### config.mk
export PLATFORM = ihp-sg13g2
export DESIGN_NAME = fir_shift_accumulator
export DESIGN_NICKNAME = d
export VERILOG_FILES = /design/src/rtl/fir_pkg.sv /design/src/rtl/fir_saturate.sv /design/src/rtl/fir_shift_accumulator.sv
export SDC_FILE = /design/constraint.sdc
export NUM_CORES = 1
export LEC_CHECK = 0
export ABC_AREA = 1
export BUFFER_PORTS_ARGS = -buffer_cell sg13g2_buf_4
export CAP_MARGIN = 10
export CORE_MARGIN = 20
export CORE_UTILIZATION = 33
export DETAILED_ROUTE_END_ITERATION = 12
export GPL_ROUTABILITY_DRIVEN = 0
export GPL_TIMING_DRIVEN = 1
export PLACE_DENSITY_LB_ADDON = 0.15
export SYNTH_ARGS = -nofsm -noshare
export SYNTH_HDL_FRONTEND = slang
export SYNTH_SLANG_ARGS = --single-unit
### constraint.sdc
create_clock -name clk -period 3.8 [get_ports clk]
set_input_delay 0.57 -clock clk [delete_from_list [all_inputs] [get_ports clk]]
set_output_delay 0.57 -clock clk [all_outputs]
set_load 0.02 [all_outputs]
### src/rtl/fir_pkg.sv
// Shared types and helpers for the FIR shift-accumulator datapath.
package fir_pkg;

  typedef enum logic [1:0] {
    IDLE  = 2'd0,
    ACCUM = 2'd1,
    HOLD  = 2'd2
  } state_t;

  function automatic logic signed [63:0] sat_max(input int unsigned width);
    return (64'sd1 <<< (width - 1)) - 64'sd1;
  endfunction

  function automatic logic signed [63:0] sat_min(input int unsigned width);
    return -(64'sd1 <<< (width - 1));
  endfunction

  function automatic int unsigned acc_width_min(input int unsigned width, input int unsigned taps);
    return width + $clog2(taps);
  endfunction

endpackage

### src/rtl/fir_saturate.sv
// Combinational clamp of a wide signed sum into a narrower signed range; flags when clamping occurred.
module fir_saturate
  import fir_pkg::*;
#(
  parameter int unsigned IN_WIDTH  = 24,
  parameter int unsigned OUT_WIDTH = 21
) (
  input  logic signed [IN_WIDTH-1:0]  din,
  output logic signed [OUT_WIDTH-1:0] dout,
  output logic                        sat
);

  localparam logic signed [63:0] MAX64 = sat_max(OUT_WIDTH);
  localparam logic signed [63:0] MIN64 = sat_min(OUT_WIDTH);
  localparam logic signed [IN_WIDTH-1:0] MAX_V = MAX64[IN_WIDTH-1:0];
  localparam logic signed [IN_WIDTH-1:0] MIN_V = MIN64[IN_WIDTH-1:0];

  always_comb begin
    dout = din[OUT_WIDTH-1:0];
    sat  = 1'b0;
    if (din > MAX_V) begin
      dout = MAX_V[OUT_WIDTH-1:0];
      sat  = 1'b1;
    end else if (din < MIN_V) begin
      dout = MIN_V[OUT_WIDTH-1:0];
      sat  = 1'b1;
    end
  end

endmodule

### src/rtl/fir_shift_accumulator.sv
// Accumulates signed shifted terms per sample and emits the saturated sum on a valid/ready output.
// Result registered one cycle after the closing term; input stalls (in_ready=0) while the result is held.
module fir_shift_accumulator
  import fir_pkg::*;
#(
  parameter int unsigned OUT_DATA_WIDTH = 21,
  parameter int unsigned NUM_TAPS       = 8,
  parameter int unsigned ACC_WIDTH      = 24
) (
  input  logic                             clk,
  input  logic                             rst,
  input  logic                             select_line_vld,
  input  logic signed [OUT_DATA_WIDTH-1:0] in_data,
  input  logic                             sub_en,
  input  logic                             last_term,
  output logic                             in_ready,
  output logic signed [OUT_DATA_WIDTH-1:0] out_data,
  output logic                             out_valid,
  input  logic                             out_ready,
  output logic                             sat,
  output logic                             len_err
);

  localparam int unsigned CNT_W = $clog2(NUM_TAPS + 1);
  localparam logic [CNT_W-1:0] TAPS_CNT = CNT_W'(NUM_TAPS);

  state_t                        state;
  logic signed [ACC_WIDTH-1:0]   acc;
  logic [CNT_W-1:0]              term_cnt;

  logic                          accept;
  logic signed [ACC_WIDTH-1:0]   term_ext;
  logic signed [ACC_WIDTH-1:0]   term;
  logic signed [ACC_WIDTH-1:0]   acc_next;
  logic [CNT_W-1:0]              cnt_next;
  logic                          cnt_full;
  logic                          closes;
  logic signed [OUT_DATA_WIDTH-1:0] sat_data;
  logic                          sat_flag;

  assign in_ready  = (state != HOLD);
  assign out_valid = (state == HOLD);
  assign accept    = select_line_vld & in_ready;

  assign term_ext = {{(ACC_WIDTH - OUT_DATA_WIDTH){in_data[OUT_DATA_WIDTH-1]}}, in_data};
  assign term     = sub_en ? -term_ext : term_ext;

  // A term arriving in IDLE starts a fresh sample rather than adding to the last sum.
  assign acc_next = (state == IDLE) ? term : acc + term;
  assign cnt_next = (state == IDLE) ? CNT_W'(1) : term_cnt + CNT_W'(1);
  assign cnt_full = (cnt_next == TAPS_CNT);
  assign closes   = last_term | cnt_full;

  fir_saturate #(
    .IN_WIDTH  (ACC_WIDTH),
    .OUT_WIDTH (OUT_DATA_WIDTH)
  ) u_sat (
    .din  (acc_next),
    .dout (sat_data),
    .sat  (sat_flag)
  );

  always_ff @(posedge clk) begin
    if (rst) begin
      state    <= IDLE;
      acc      <= '0;
      term_cnt <= '0;
      out_data <= '0;
      sat      <= 1'b0;
      len_err  <= 1'b0;
    end else begin
      len_err <= 1'b0;
      case (state)
        IDLE, ACCUM: begin
          if (accept) begin
            acc      <= acc_next;
            term_cnt <= cnt_next;
            if (closes) begin
              out_data <= sat_data;
              sat      <= sat_flag;
              len_err  <= cnt_full & ~last_term;
              state    <= HOLD;
            end else begin
              state <= ACCUM;
            end
          end
        end
        HOLD: begin
          if (out_ready) begin
            state <= IDLE;
          end
        end
        default: state <= IDLE;
      endcase
    end
  end

endmodule

==> impl_summary.txt, run 1 <==
----------------------------------------------------
[Timing]
  Period utilisation layout ... 0.932
  Slew headroom ... 0.856
  Actual slew at the worst max-slew pin ... 0.361 ns
  Final hold violation count ... 0
  Peak clock frequency supported by timing ... 0.282 GHz
  Total of endpoints with negative setup slack in the final report ... 0
  Tightest hold margin ... 0.282 ns
  Slew Limit Fails ... 0
  Minimum clock period after layout ... ~3.5 ns
  Pins over their fanout limit ... 0
  Worst-case clock skew ... ~0.004 ns
  Unrepaired setup endpoints after global routing ... true

[Clock network]
  Deepest clock path buffer count ... 2
  Clock latency reported for the late side of the worst-skew pair ... between 0.15 and 0.2 ns
  Clock Tree Root ... buf_8
  Clk slew on worst S/H paths ... approximately 0.030 ns
  TritonCTS clock tree ... done
  Total clock buffers created by CTS ... 9
  Number of sinks driven by the clock tree ... 53
  Number of H-tree levels ... 3

[Logic synthesis]
  Number of distinct library cell variants in the gate-level netlist after synthesis ... 28
  #FFs+latches synth ... 53
  Number of warning messages in the yosys log ... 1
  Post-Synthesis Cell Area ... around 0.0073 mm^2
  Post-synthesis sequential area ratio ... 0.356
  Avg Synthesized Cell Area ... approximately 13 um^2
  Number of instances in the synthesized netlist ... between 500 and 600

[Die]
  Die Span X ... 189 um
  I/O pin cnt ... between 50 and 60
  Overall die height ... 189 um
  Standard-cell row count ... 38
  Core box area ... about 0.021 mm^2
  TAP cells ... 0
  Initial core utilization ... 0.342
  Area of the die ... ~0.036 mm^2

[Final layout]
  Layout cell share with drive strength beyond 1 ... 0.194
  Antenna cell count ... 0
  Relative area change from synthesis to final layout ... 23.4%
  Total of fill cells in the finished design ... 1386
  Count of nets after finishing ... 748

[Global routing]
  Pin count of the biggest net entering global routing ... 9
  Antenna violations before repair ... 0
  Vias in the first global route ... 3846
  Global-route usage over all layers ... 0.0553
  Wire length of the first global-routing pass ... 23100 um
  Total congestion overflow after global routing ... 0

[Worst setup path]
  Kind of start point of the critical path ... input pin
  Maximum fanout along the worst path ... 8
  Most common cell on crit path ... nand3_1
  Delay contributed by the slowest stage of the critical path ... between 0.15 and 0.2 ns
  Slowest-stage cell, CP ... and3_1
  Endpoint type of the worst setup path ... flip-flop
  Worst path arrival time ... 3.60 ns
  Start-to-end type of the worst setup path ... input pin to flip-flop
  Worst path required time ... 3.85 ns

[Power]
  Internal power contribution ... ~0.0012 W
  Switching power as a share of total power ... 0.260
  Combinational power share ... 0.274
  Net Sw Power ... around 0.00041 W
  Share of total power in the clock network ... 0.203
  Peak ir drop on the vdd network ... 4710 uV
  Overall power ... around 0.0016 W
  Seq pwr share ... 0.524
  Power per cell area ... roughly 180 mW/mm^2
  Leakage component of the power ... 808 nW

[Run]
  Number of max-cap violations ... 0

[Detailed routing]
  DRT Wirelength ... around 15000 um
  Post-detailed-route via-to-cell ratio ... 5.21
  DRT antenna net count ... 0
  Average detailed-routed wire length per instance ... 20.2 um
  First DRT Iteration DRCs ... 141
  Residual DRC count ... 0
  Total number of vias ... 3759
  Number of iterations in the first detailed-routing pass ... 4

[Hold path]
  Class of the worst hold path ... flip-flop to flip-flop

[Placement]
  Count of input and output buffers ... 51
  Final HPWL from detailed placement ... 11900 um

[Outcome]
  Run status ... finished, final reports clean

----------------------------------------------------
[cell usage after synthesis]
master,instances,area (um^2)
nand4_1,3,32.7
a21oi_2,12,174
nand2_1,99,719
a21oi_1,76,689
nand2b_1,11,99.8
nor3_1,3,27.2
and3_1,1,12.7
nor2_2,1,10.9
tiehi,1,7.26
o21ai_1,40,363
buf_4,2,29.0
a22oi_1,3,32.5
xor2_1,6,87.1
buf_1,18,131
nor2b_1,26,236
nor2_1,56,406
inv_1,63,343
or2_1,3,27.2
nor3_2,2,32.7
dfrbpq_1,53,2600
nand2_2,37,403
xnor2_1,25,363
nor2b_2,2,25.4
buf_8,2,47.2
buf_16,2,90.7
nand3_1,30,272
nor4_2,1,21.8
inv_2,1,7.26
[worst paths after layout]
path	cells after the start	startpoint	end	slack [ns]
hold reg to reg	1	state[1]	state[0]	0.28
setup reg to reg	34	acc[1]	out_data[14]	0.80
setup / recovery	30	in_data[1]	out_data[14]	0.26
hold / removal	1	state[1]	state[0]	0.28
[cell families (layout without fill, tap and decap cells)]
group,after synthesis,after routing,share of synthesized area
AOI/OAI and AO/OA,131,131,0.173
xor gates and xnor gates,31,31,0.0618
buffers and inverters,88,179,0.0889
DFF,53,53,0.356
other,1,53,0.000996
and+or+nand+nor,275,275,0.319
[routing by layer]
layer	global-route usage	vias up	wire length (um)
Metal5	0	-	11
Metal4	0	2	270
Metal3	0.0856	47	5950
Metal2	0.142	1584	8320
Metal1	-	2126	-
[worst max-delay path: cells and delay by family]
kind	cells	cell delay (ns)
compound gates	5	0.49
xor+xnor	1	0.14
simple gates	21	2.11
buf+inv	3	0.26
[cell type report]
| class | instances | area [um^2] | area share |
|---|---|---|---|
| flip-flops and latches | 53 | 2600 | 0.289 |
| inverters | 64 | 350 | 0.0390 |
| clock buffers | 9 | 212 | 0.0236 |
| repair buffers | 103 | 1320 | 0.147 |
| tie cells | 53 | 385 | 0.0428 |
| clock inverters | 3 | 16.3 | 0.00182 |
| multi-input cells | 437 | 4110 | 0.457 |
[repair_timing]
| action | 4_1_cts | 5_1_grt |
|---|---|---|
| hold endpoints to repair | 0 | 0 |
| hold buffers | 0 | 0 |
| endpoints found under the setup margin | 0 | 21 |
| resized for setup | 0 | 29 |
| setup buffers | 0 | 20 |
[cell usage in the layout (no fill, tap or decap), drive strengths merged, types with 5 or more instances in the layout]
master  synthesis  routed
o21ai          40      40
xor2            6       6
nand2         136     136
nor3            5       5
nor2b          28      28
nand2b         11      11
a21oi          88      88
inv            64      67
nand3          30      30
xnor2          25      25
dfrbpq         53      53
nor2           57      57
tiehi           1      53
buf            24     112
[registers in the layout, indices dropped and copies added (netlist names)]
name and count:
acc 24, len_err 1, out_data 21, sat 1
state 2, term_cnt 4
[metrics by stage]
stage,setup WS (ns),TNS (ns),utilization,cells,instance area [um^2]
after floorplan,0.598,0,-,631,7660
after global placement,0.00726,0,0.394,690,8400
after detailed placement,0.00318,0,0.394,690,8400
after CTS,0.175,0,0.405,702,8620
after global routing,-0.0906,-1.21,0.422,722,8990
final,0.257,0,0.422,722,8990
[power by group through the flow]
stage,registers (W),logic [W],clock network (W)
2_1_floorplan,0.000847,0.000285,0
3_3_place_gp,0.000841,0.000398,0
3_5_place_dp,0.000842,0.000401,0
4_1_cts,0.000834,0.000403,0.000333
5_1_grt,0.000837,0.000489,0.000351
6_report,0.000834,0.000435,0.000322
No activity file was read; power rests on OpenSTA's default activity.
==> run 2, diff against run 1 <==
--- a/config.mk
+++ b/config.mk
@@ -14,5 +14,5 @@
 export GPL_ROUTABILITY_DRIVEN = 0
 export GPL_TIMING_DRIVEN = 1
-export PLACE_DENSITY_LB_ADDON = 0.15
+export PLACE_DENSITY = 0.62
 export SYNTH_ARGS = -nofsm -noshare
 export SYNTH_HDL_FRONTEND = slang
==> constraint.sdc (replaced) <==
create_clock -name clk -period 3.8 [get_ports clk]
set_input_delay 0.38 -clock clk [delete_from_list [all_inputs] [get_ports clk]]
set_output_delay 0.38 -clock clk [all_outputs]
set_load 0.02 [all_outputs]
==> impl_summary.txt, run 2 (synthesis gave the netlist of run 1 again) <==
----------------------------------------------------
[Outcome]
  Run status ... finished, final reports clean

[Final layout]
  Register name with the most flops ... acc
  Relative area change from synthesis to final layout ... 19.4%
  Post-layout utilization of the core ... 0.408 (-0.0137)
  Area of all placed cells without fillers ... 0.00870 mm^2 (-3.2%)
  Count of nets after finishing ... 737 (-1.5%)
  Most common cell after layout, fill and taps aside ... nand2_1
  Layout cell share with drive strength beyond 1 ... 0.176 (-0.0181)
  Antenna cell count ... 0 (unchanged)
  Total of fill cells in the finished design ... 1388 (+0.14%)
  Max FFs per register ... 24 (unchanged)
  Most used cells in the layout excluding fill and tap cells ... nand2_1, a21oi_1, inv_1, nor2_1
  Registers with the most flip-flops ... acc (24), out_data (21), term_cnt (4)

[Global routing]
  Pin count of the biggest net entering global routing ... 9 (unchanged)
  Global-route usage over all layers ... 0.0556 (+0.000354)
  Total congestion overflow after global routing ... 0 (unchanged)
  Wire length of the first global-routing pass ... 23100 um (+0.25%)
  Vias in the first global route ... 3914 (+1.8%)
  Antenna violations before repair ... 0 (unchanged)

[Worst setup path]
  Launch point of the worst reg-to-reg path ... acc[1]
  Slowest-stage cell, CP ... nand3_1
  Worst path arrival time ... 3.50 ns (-0.10 ns)
  Delay contributed by the slowest stage of the critical path ... 0.18 ns (about the same)
  Most common cell on crit path ... nand3_1
  Path depth of the worst reg2reg path ... 35 (+2.9%)
  Setup slack of the worst register-to-register path ... 0.74 ns (-0.06 ns)
  Endpoint type of the worst setup path ... flip-flop
  Worst path required time ... 3.85 ns (about the same)
  Critical R2R Capture ... out_data[6]
  Start-to-end type of the worst setup path ... input pin to flip-flop
  Maximum fanout along the worst path ... 6 (-2)
  Kind of start point of the critical path ... input pin

[Hold path]
  End point of the most critical hold path ... state[0]
  Number of cells on the worst hold path ... 1 (unchanged)
  Class of the worst hold path ... flip-flop to flip-flop
  Hold wc startpoint ... state[1]

[Die]
  Overall die height ... 189 um (unchanged)
  Core box area ... 0.0213 mm^2 (unchanged)
  Initial core utilization ... 0.342 (unchanged)
  TAP cells ... 0 (unchanged)
  Standard-cell row count ... 38 (unchanged)
  Area of the die ... 0.0356 mm^2 (unchanged)
  Die Span X ... 189 um (unchanged)
  I/O pin cnt ... 52 (unchanged)

[Placement]
  Post-placement worst setup slack ... 0.0125 ns (+0.00935 ns)
  Placed inst area ... 0.00837 mm^2 (-0.35%)
  Final HPWL from detailed placement ... 12000 um (+1.2%)
  Count of input and output buffers ... 51 (unchanged)

[Timing]
  Tightest hold margin ... 0.277 ns (-0.00504 ns)
  Setup slack of the critical path after layout ... 0.348 ns (+0.0908 ns)
  Pins over their fanout limit ... 0 (unchanged)
  Actual slew at the worst max-slew pin ... 0.375 ns (+0.0135 ns)
  Total of endpoints with negative setup slack in the final report ... 0 (unchanged)
  Slew Limit Fails ... 0 (unchanged)
  Slew headroom ... 0.851 (-0.00539)
  Peak clock frequency supported by timing ... 0.290 GHz (+2.6%)
  Worst-case clock skew ... 0.00373 ns (-0.000299 ns)
  Minimum clock period after layout ... 3.45 ns (-0.0908 ns)
  Period utilisation layout ... 0.908 (-0.0239)
  Final hold violation count ... 0 (unchanged)

[Detailed routing]
  Post-detailed-route via-to-cell ratio ... 5.34 (+2.6%)
  DRT Wirelength ... 14400 um (-1.3%)
  DRT antenna net count ... 0 (unchanged)
  Residual DRC count ... 0 (unchanged)
  First DRT Iteration DRCs ... 122 (-13%)
  Number of iterations in the first detailed-routing pass ... 4 (unchanged)
  Total number of vias ... 3798 (+1.0%)
  Average detailed-routed wire length per instance ... 20.2 um (+0.26%)

[Clock network]
  Cts hold-fix bufs ... 0 (unchanged)
  Number of sinks driven by the clock tree ... 53 (unchanged)
  TritonCTS clock tree ... done
  Clock latency reported for the late side of the worst-skew pair ... 0.18 ns (about the same)
  Deepest clock path buffer count ... 2 (unchanged)
  Total clock buffers created by CTS ... 9 (unchanged)
  Clock Tree Root ... buf_8
  Clk slew on worst S/H paths ... 0.03 ns (about the same)
  Number of H-tree levels ... 3 (unchanged)

[Power]
  Power per cell area ... 179 mW/mm^2 (+0.90%)
  Peak ir drop on the vdd network ... 2250 uV (-52%)
  Leakage component of the power ... 822 nW (+1.6%)

[Run]
  Number of max-cap violations ... 0 (unchanged)

----------------------------------------------------
[run 2: critical path, delay by kind of cell]
kind	cells	cell delay [ns]
simple gates	21	2.17
compound gates	5	0.48
xor+xnor	1	0.17
buf+inv	3	0.26
[run 2: worst max-delay path by stage]
stage,cells past startpoint,start,endpoint,slack [ns]
6_report,30,in_data[1],out_data[1],0.35
2_1_floorplan,35,in_data[0],out_data[4],0.79
4_1_cts,29,in_data[0],out_data[6],0.19
5_1_grt,36,in_data[1],out_data[6],-0.05
3_3_place_gp,29,in_data[0],out_data[6],0.09
3_5_place_dp,29,in_data[0],out_data[6],0.01
[run 2: stage by stage]
step | TNS [ns] | total power (W) | instances
3_3_place_gp | 0 | 0.00123 | 688
4_1_cts | 0 | 0.00156 | 700
6_report | 0 | 0.00155 | 711
5_1_grt | -0.278 | 0.00164 | 711
3_5_place_dp | 0 | 0.00124 | 688
2_1_floorplan | 0 | 0.00113 | 631
[run 2: area by class of cell]
class	count	area, um^2	share of cell area
Tie cell	53	385	0.0442
Inverter	64	350	0.0403
Multi-Input combinational cell	437	4050	0.466
Clock inverter	3	16.3	0.00188
Clock buffer	9	212	0.0244
Timing Repair Buffer	92	1090	0.125
Sequential cell	53	2600	0.298
[run 2: report_power, final]
part           switching [W]  internal (W)  total [W]
Sequential         0.0000199      0.000815   0.000835
Clock               0.000138      0.000177   0.000315
Combinational       0.000241      0.000162   0.000404
[run 2: routing by layer]
metal,wire length (um),vias up,global-route usage
Metal5,27,-,0
Metal4,538,2,0.000624
Metal3,6060,85,0.0867
Metal2,7740,1611,0.142
Metal1,-,2100,-
[run 2: repair_timing]
item / in CTS / in global routing
gates resized for setup: 0 / 4
setup buffers: 0 / 11
setup endpoints to repair: 0 / 21
==> run 3, diff against run 2 <==
Settings changed: CORE_UTILIZATION 33 to 55, PLACE_DENSITY 0.62 to 0.89, TNS_END_PERCENT set to 20.
==> impl_summary.txt, run 3 (synthesis gave the netlist of run 1 again) <==
----------------------------------------------------
[Outcome]
  Run status ... finished, final reports clean

[Timing]
  Tightest hold margin ... 0.273 ns (-0.00358 ns)
  Total of endpoints with negative setup slack in the final report ... 0 (unchanged)
  Peak clock frequency supported by timing ... 0.286 GHz (-1.3%)
  Setup slack of the critical path after layout ... 0.303 ns (-0.0456 ns)
  Final setup TNS ... 0 ns (unchanged)
  Actual slew at the worst max-slew pin ... 0.314 ns (-0.0612 ns)
  Worst-case clock skew ... 0.00779 ns (+0.00406 ns)
  Pins over their fanout limit ... 0 (unchanged)
  Slew headroom ... 0.875 (+0.0244)
  Minimum clock period after layout ... 3.50 ns (+0.0456 ns)
  Final hold violation count ... 0 (unchanged)
  Slew Limit Fails ... 0 (unchanged)
  Period utilisation layout ... 0.920 (+0.0120)

[Worst setup path]
  Path depth of the worst reg2reg path ... 35 (unchanged)
  Worst path arrival time ... 3.61 ns (+0.11 ns)
  Slowest-stage cell, CP ... nand3_1
  Most common cell on crit path ... nand2_1
  Worst path required time ... 3.91 ns (+0.06 ns)
  Launch point of the worst reg-to-reg path ... acc[0]
  Kind of start point of the critical path ... input pin
  Setup slack of the worst register-to-register path ... 0.63 ns (-0.11 ns)
  Maximum fanout along the worst path ... 8 (+2)
  Delay contributed by the slowest stage of the critical path ... 0.17 ns (about the same)
  Critical R2R Capture ... out_data[7]
  Endpoint type of the worst setup path ... flip-flop
  Start-to-end type of the worst setup path ... input pin to flip-flop

[Detailed routing]
  Number of iterations in the first detailed-routing pass ... 5 (+1)
  Post-detailed-route via-to-cell ratio ... 5.59 (+4.7%)
  Average detailed-routed wire length per instance ... 20.0 um (-0.98%)
  Metal4 Routed Length ... 904 um (+68%)
  DRT Wirelength ... 14100 um (-1.5%)
  Routed wl Metal3 ... 5380 um (-11%)
  First DRT Iteration DRCs ... 265 (+120%)
  Total number of vias ... 3954 (+4.1%)
  DRT antenna net count ... 0 (unchanged)
  Routed Metal2 length ... 7870 um (+1.6%)
  Residual DRC count ... 0 (unchanged)

[Placement]
  Placed inst area ... 0.00835 mm^2 (-0.22%)
  Post-placement worst setup slack ... 0.0129 ns (+0.000365 ns)
  Placed Cells incl. Taps ... 690 (+0.29%)
  Count of input and output buffers ... 51 (unchanged)
  Final HPWL from detailed placement ... 11700 um (-2.4%)

[Final layout]
  Area of all placed cells without fillers ... 0.00854 mm^2 (-1.8%)
  Register name with the most flops ... acc
  Count of nets after finishing ... 733 (-0.54%)
  Layout cell share with drive strength beyond 1 ... 0.171 (-0.00466)
  Non-filler cells, final ... 707 (-0.56%)
  Max FFs per register ... 24 (unchanged)
  Registers with the most flip-flops ... acc (24), out_data (21), term_cnt (4)
  Total of fill cells in the finished design ... 680 (-51%)
  Most common cell after layout, fill and taps aside ... nand2_1
  Antenna cell count ... 0 (unchanged)
  Relative area change from synthesis to final layout ... 17.3%
  Most used cells in the layout excluding fill and tap cells ... nand2_1, a21oi_1, inv_1, buf_4, nor2_1

[Die]
  Die Span X ... 155 um (-18%)
  Core box area ... 0.0126 mm^2 (-41%)
  Initial core utilization ... 0.579 (+0.237)
  Area of the die ... 0.0241 mm^2 (-32%)
  TAP cells ... 0 (unchanged)
  Overall die height ... 155 um (-18%)
  Standard-cell row count ... 29 (-24%)
  I/O pin cnt ... 52 (unchanged)

[Clock network]
  Number of H-tree levels ... 3 (unchanged)
  Clock latency reported for the late side of the worst-skew pair ... 0.23 ns (+0.05 ns)
  Clock Tree Root ... buf_4
  Number of sinks driven by the clock tree ... 53 (unchanged)
  Clk slew on worst S/H paths ... 0.05 ns (+0.02 ns)
  Deepest clock path buffer count ... 2 (unchanged)
  TritonCTS clock tree ... done
  Total clock buffers created by CTS ... 9 (unchanged)
  Cts hold-fix bufs ... 0 (unchanged)

[Power]
  Peak ir drop on the vdd network ... 2220 uV (-1.2%)
  Leakage component of the power ... 290 nW (-65%)
  Power per cell area ... 169 mW/mm^2 (-5.2%)

[Hold path]
  Number of cells on the worst hold path ... 2 (+1)
  Hold wc startpoint ... last_term
  Class of the worst hold path ... input pin to flip-flop
  End point of the most critical hold path ... len_err

[Global routing]
  Wire length of the first global-routing pass ... 23100 um (-0.25%)
  Total congestion overflow after global routing ... 0 (unchanged)
  Antenna violations before repair ... 0 (unchanged)
  Global-route usage over all layers ... 0.0817 (+0.0260)
  Pin count of the biggest net entering global routing ... 9 (unchanged)
  Vias in the first global route ... 3856 (-1.5%)

[Run]
  Number of max-cap violations ... 0 (unchanged)

----------------------------------------------------
## run 3: worst max-delay path by stage
stage	startpoint	end	slack, ns	cells after the start
2_1_floorplan	in_data[0]	out_data[4]	0.79	35
3_3_place_gp	in_data[0]	out_data[9]	0.20	29
3_5_place_dp	in_data[0]	out_data[16]	0.01	29
4_1_cts	in_data[0]	out_data[16]	0.25	29
5_1_grt	in_data[0]	out_data[2]	-0.007	30
6_report	in_data[0]	out_data[7]	0.30	36
## run 3: stage by stage
stage / utilization / power (W)
after global routing: 0.679 / 0.00152
after CTS: 0.676 / 0.00144
after detailed placement: 0.664 / 0.00123
after floorplan: - / 0.00113
after global placement: 0.664 / 0.00121
final: 0.679 / 0.00145
## run 3: final cells by class
type,count,area (um^2),share of cell area
clock buffers,9,131,0.0153
clock inverters,3,16.3,0.00191
inverters,64,350,0.0410
multi-input cells,437,4040,0.473
flip-flops and latches,53,2600,0.304
tie cells,53,385,0.0450
repair buffers,88,1030,0.120
## run 3: critical path: cells and delay by family
kind / cells / cell delay, ns
simple gates: 28 / 2.42
compound gates: 3 / 0.28
buf+inv: 4 / 0.41
xor+xnor: 1 / 0.12
## run 3: metal layers
| layer | vias up | share of wire | global-route usage |
|---|---|---|---|
| Metal1 | 2096 | - | - |
| Metal3 | 162 | 0.38 | 0.113 |
| Metal4 | 0 | 0.064 | 0.00385 |
| Metal5 | - | 0 | 0 |
| Metal2 | 1696 | 0.56 | 0.224 |
## run 3: repair_timing
action	CTS	global route
setup buffers	0	5
resized for setup	0	2
setup endpoints to repair	0	19
## run 3: report_power, final
group	internal (W)	switching (W)	total, W
logic	0.000156	0.000243	0.000400
clock network	0.0000900	0.000126	0.000216
registers	0.000811	0.0000195	0.000830
total	0.00106	0.000389	0.00145
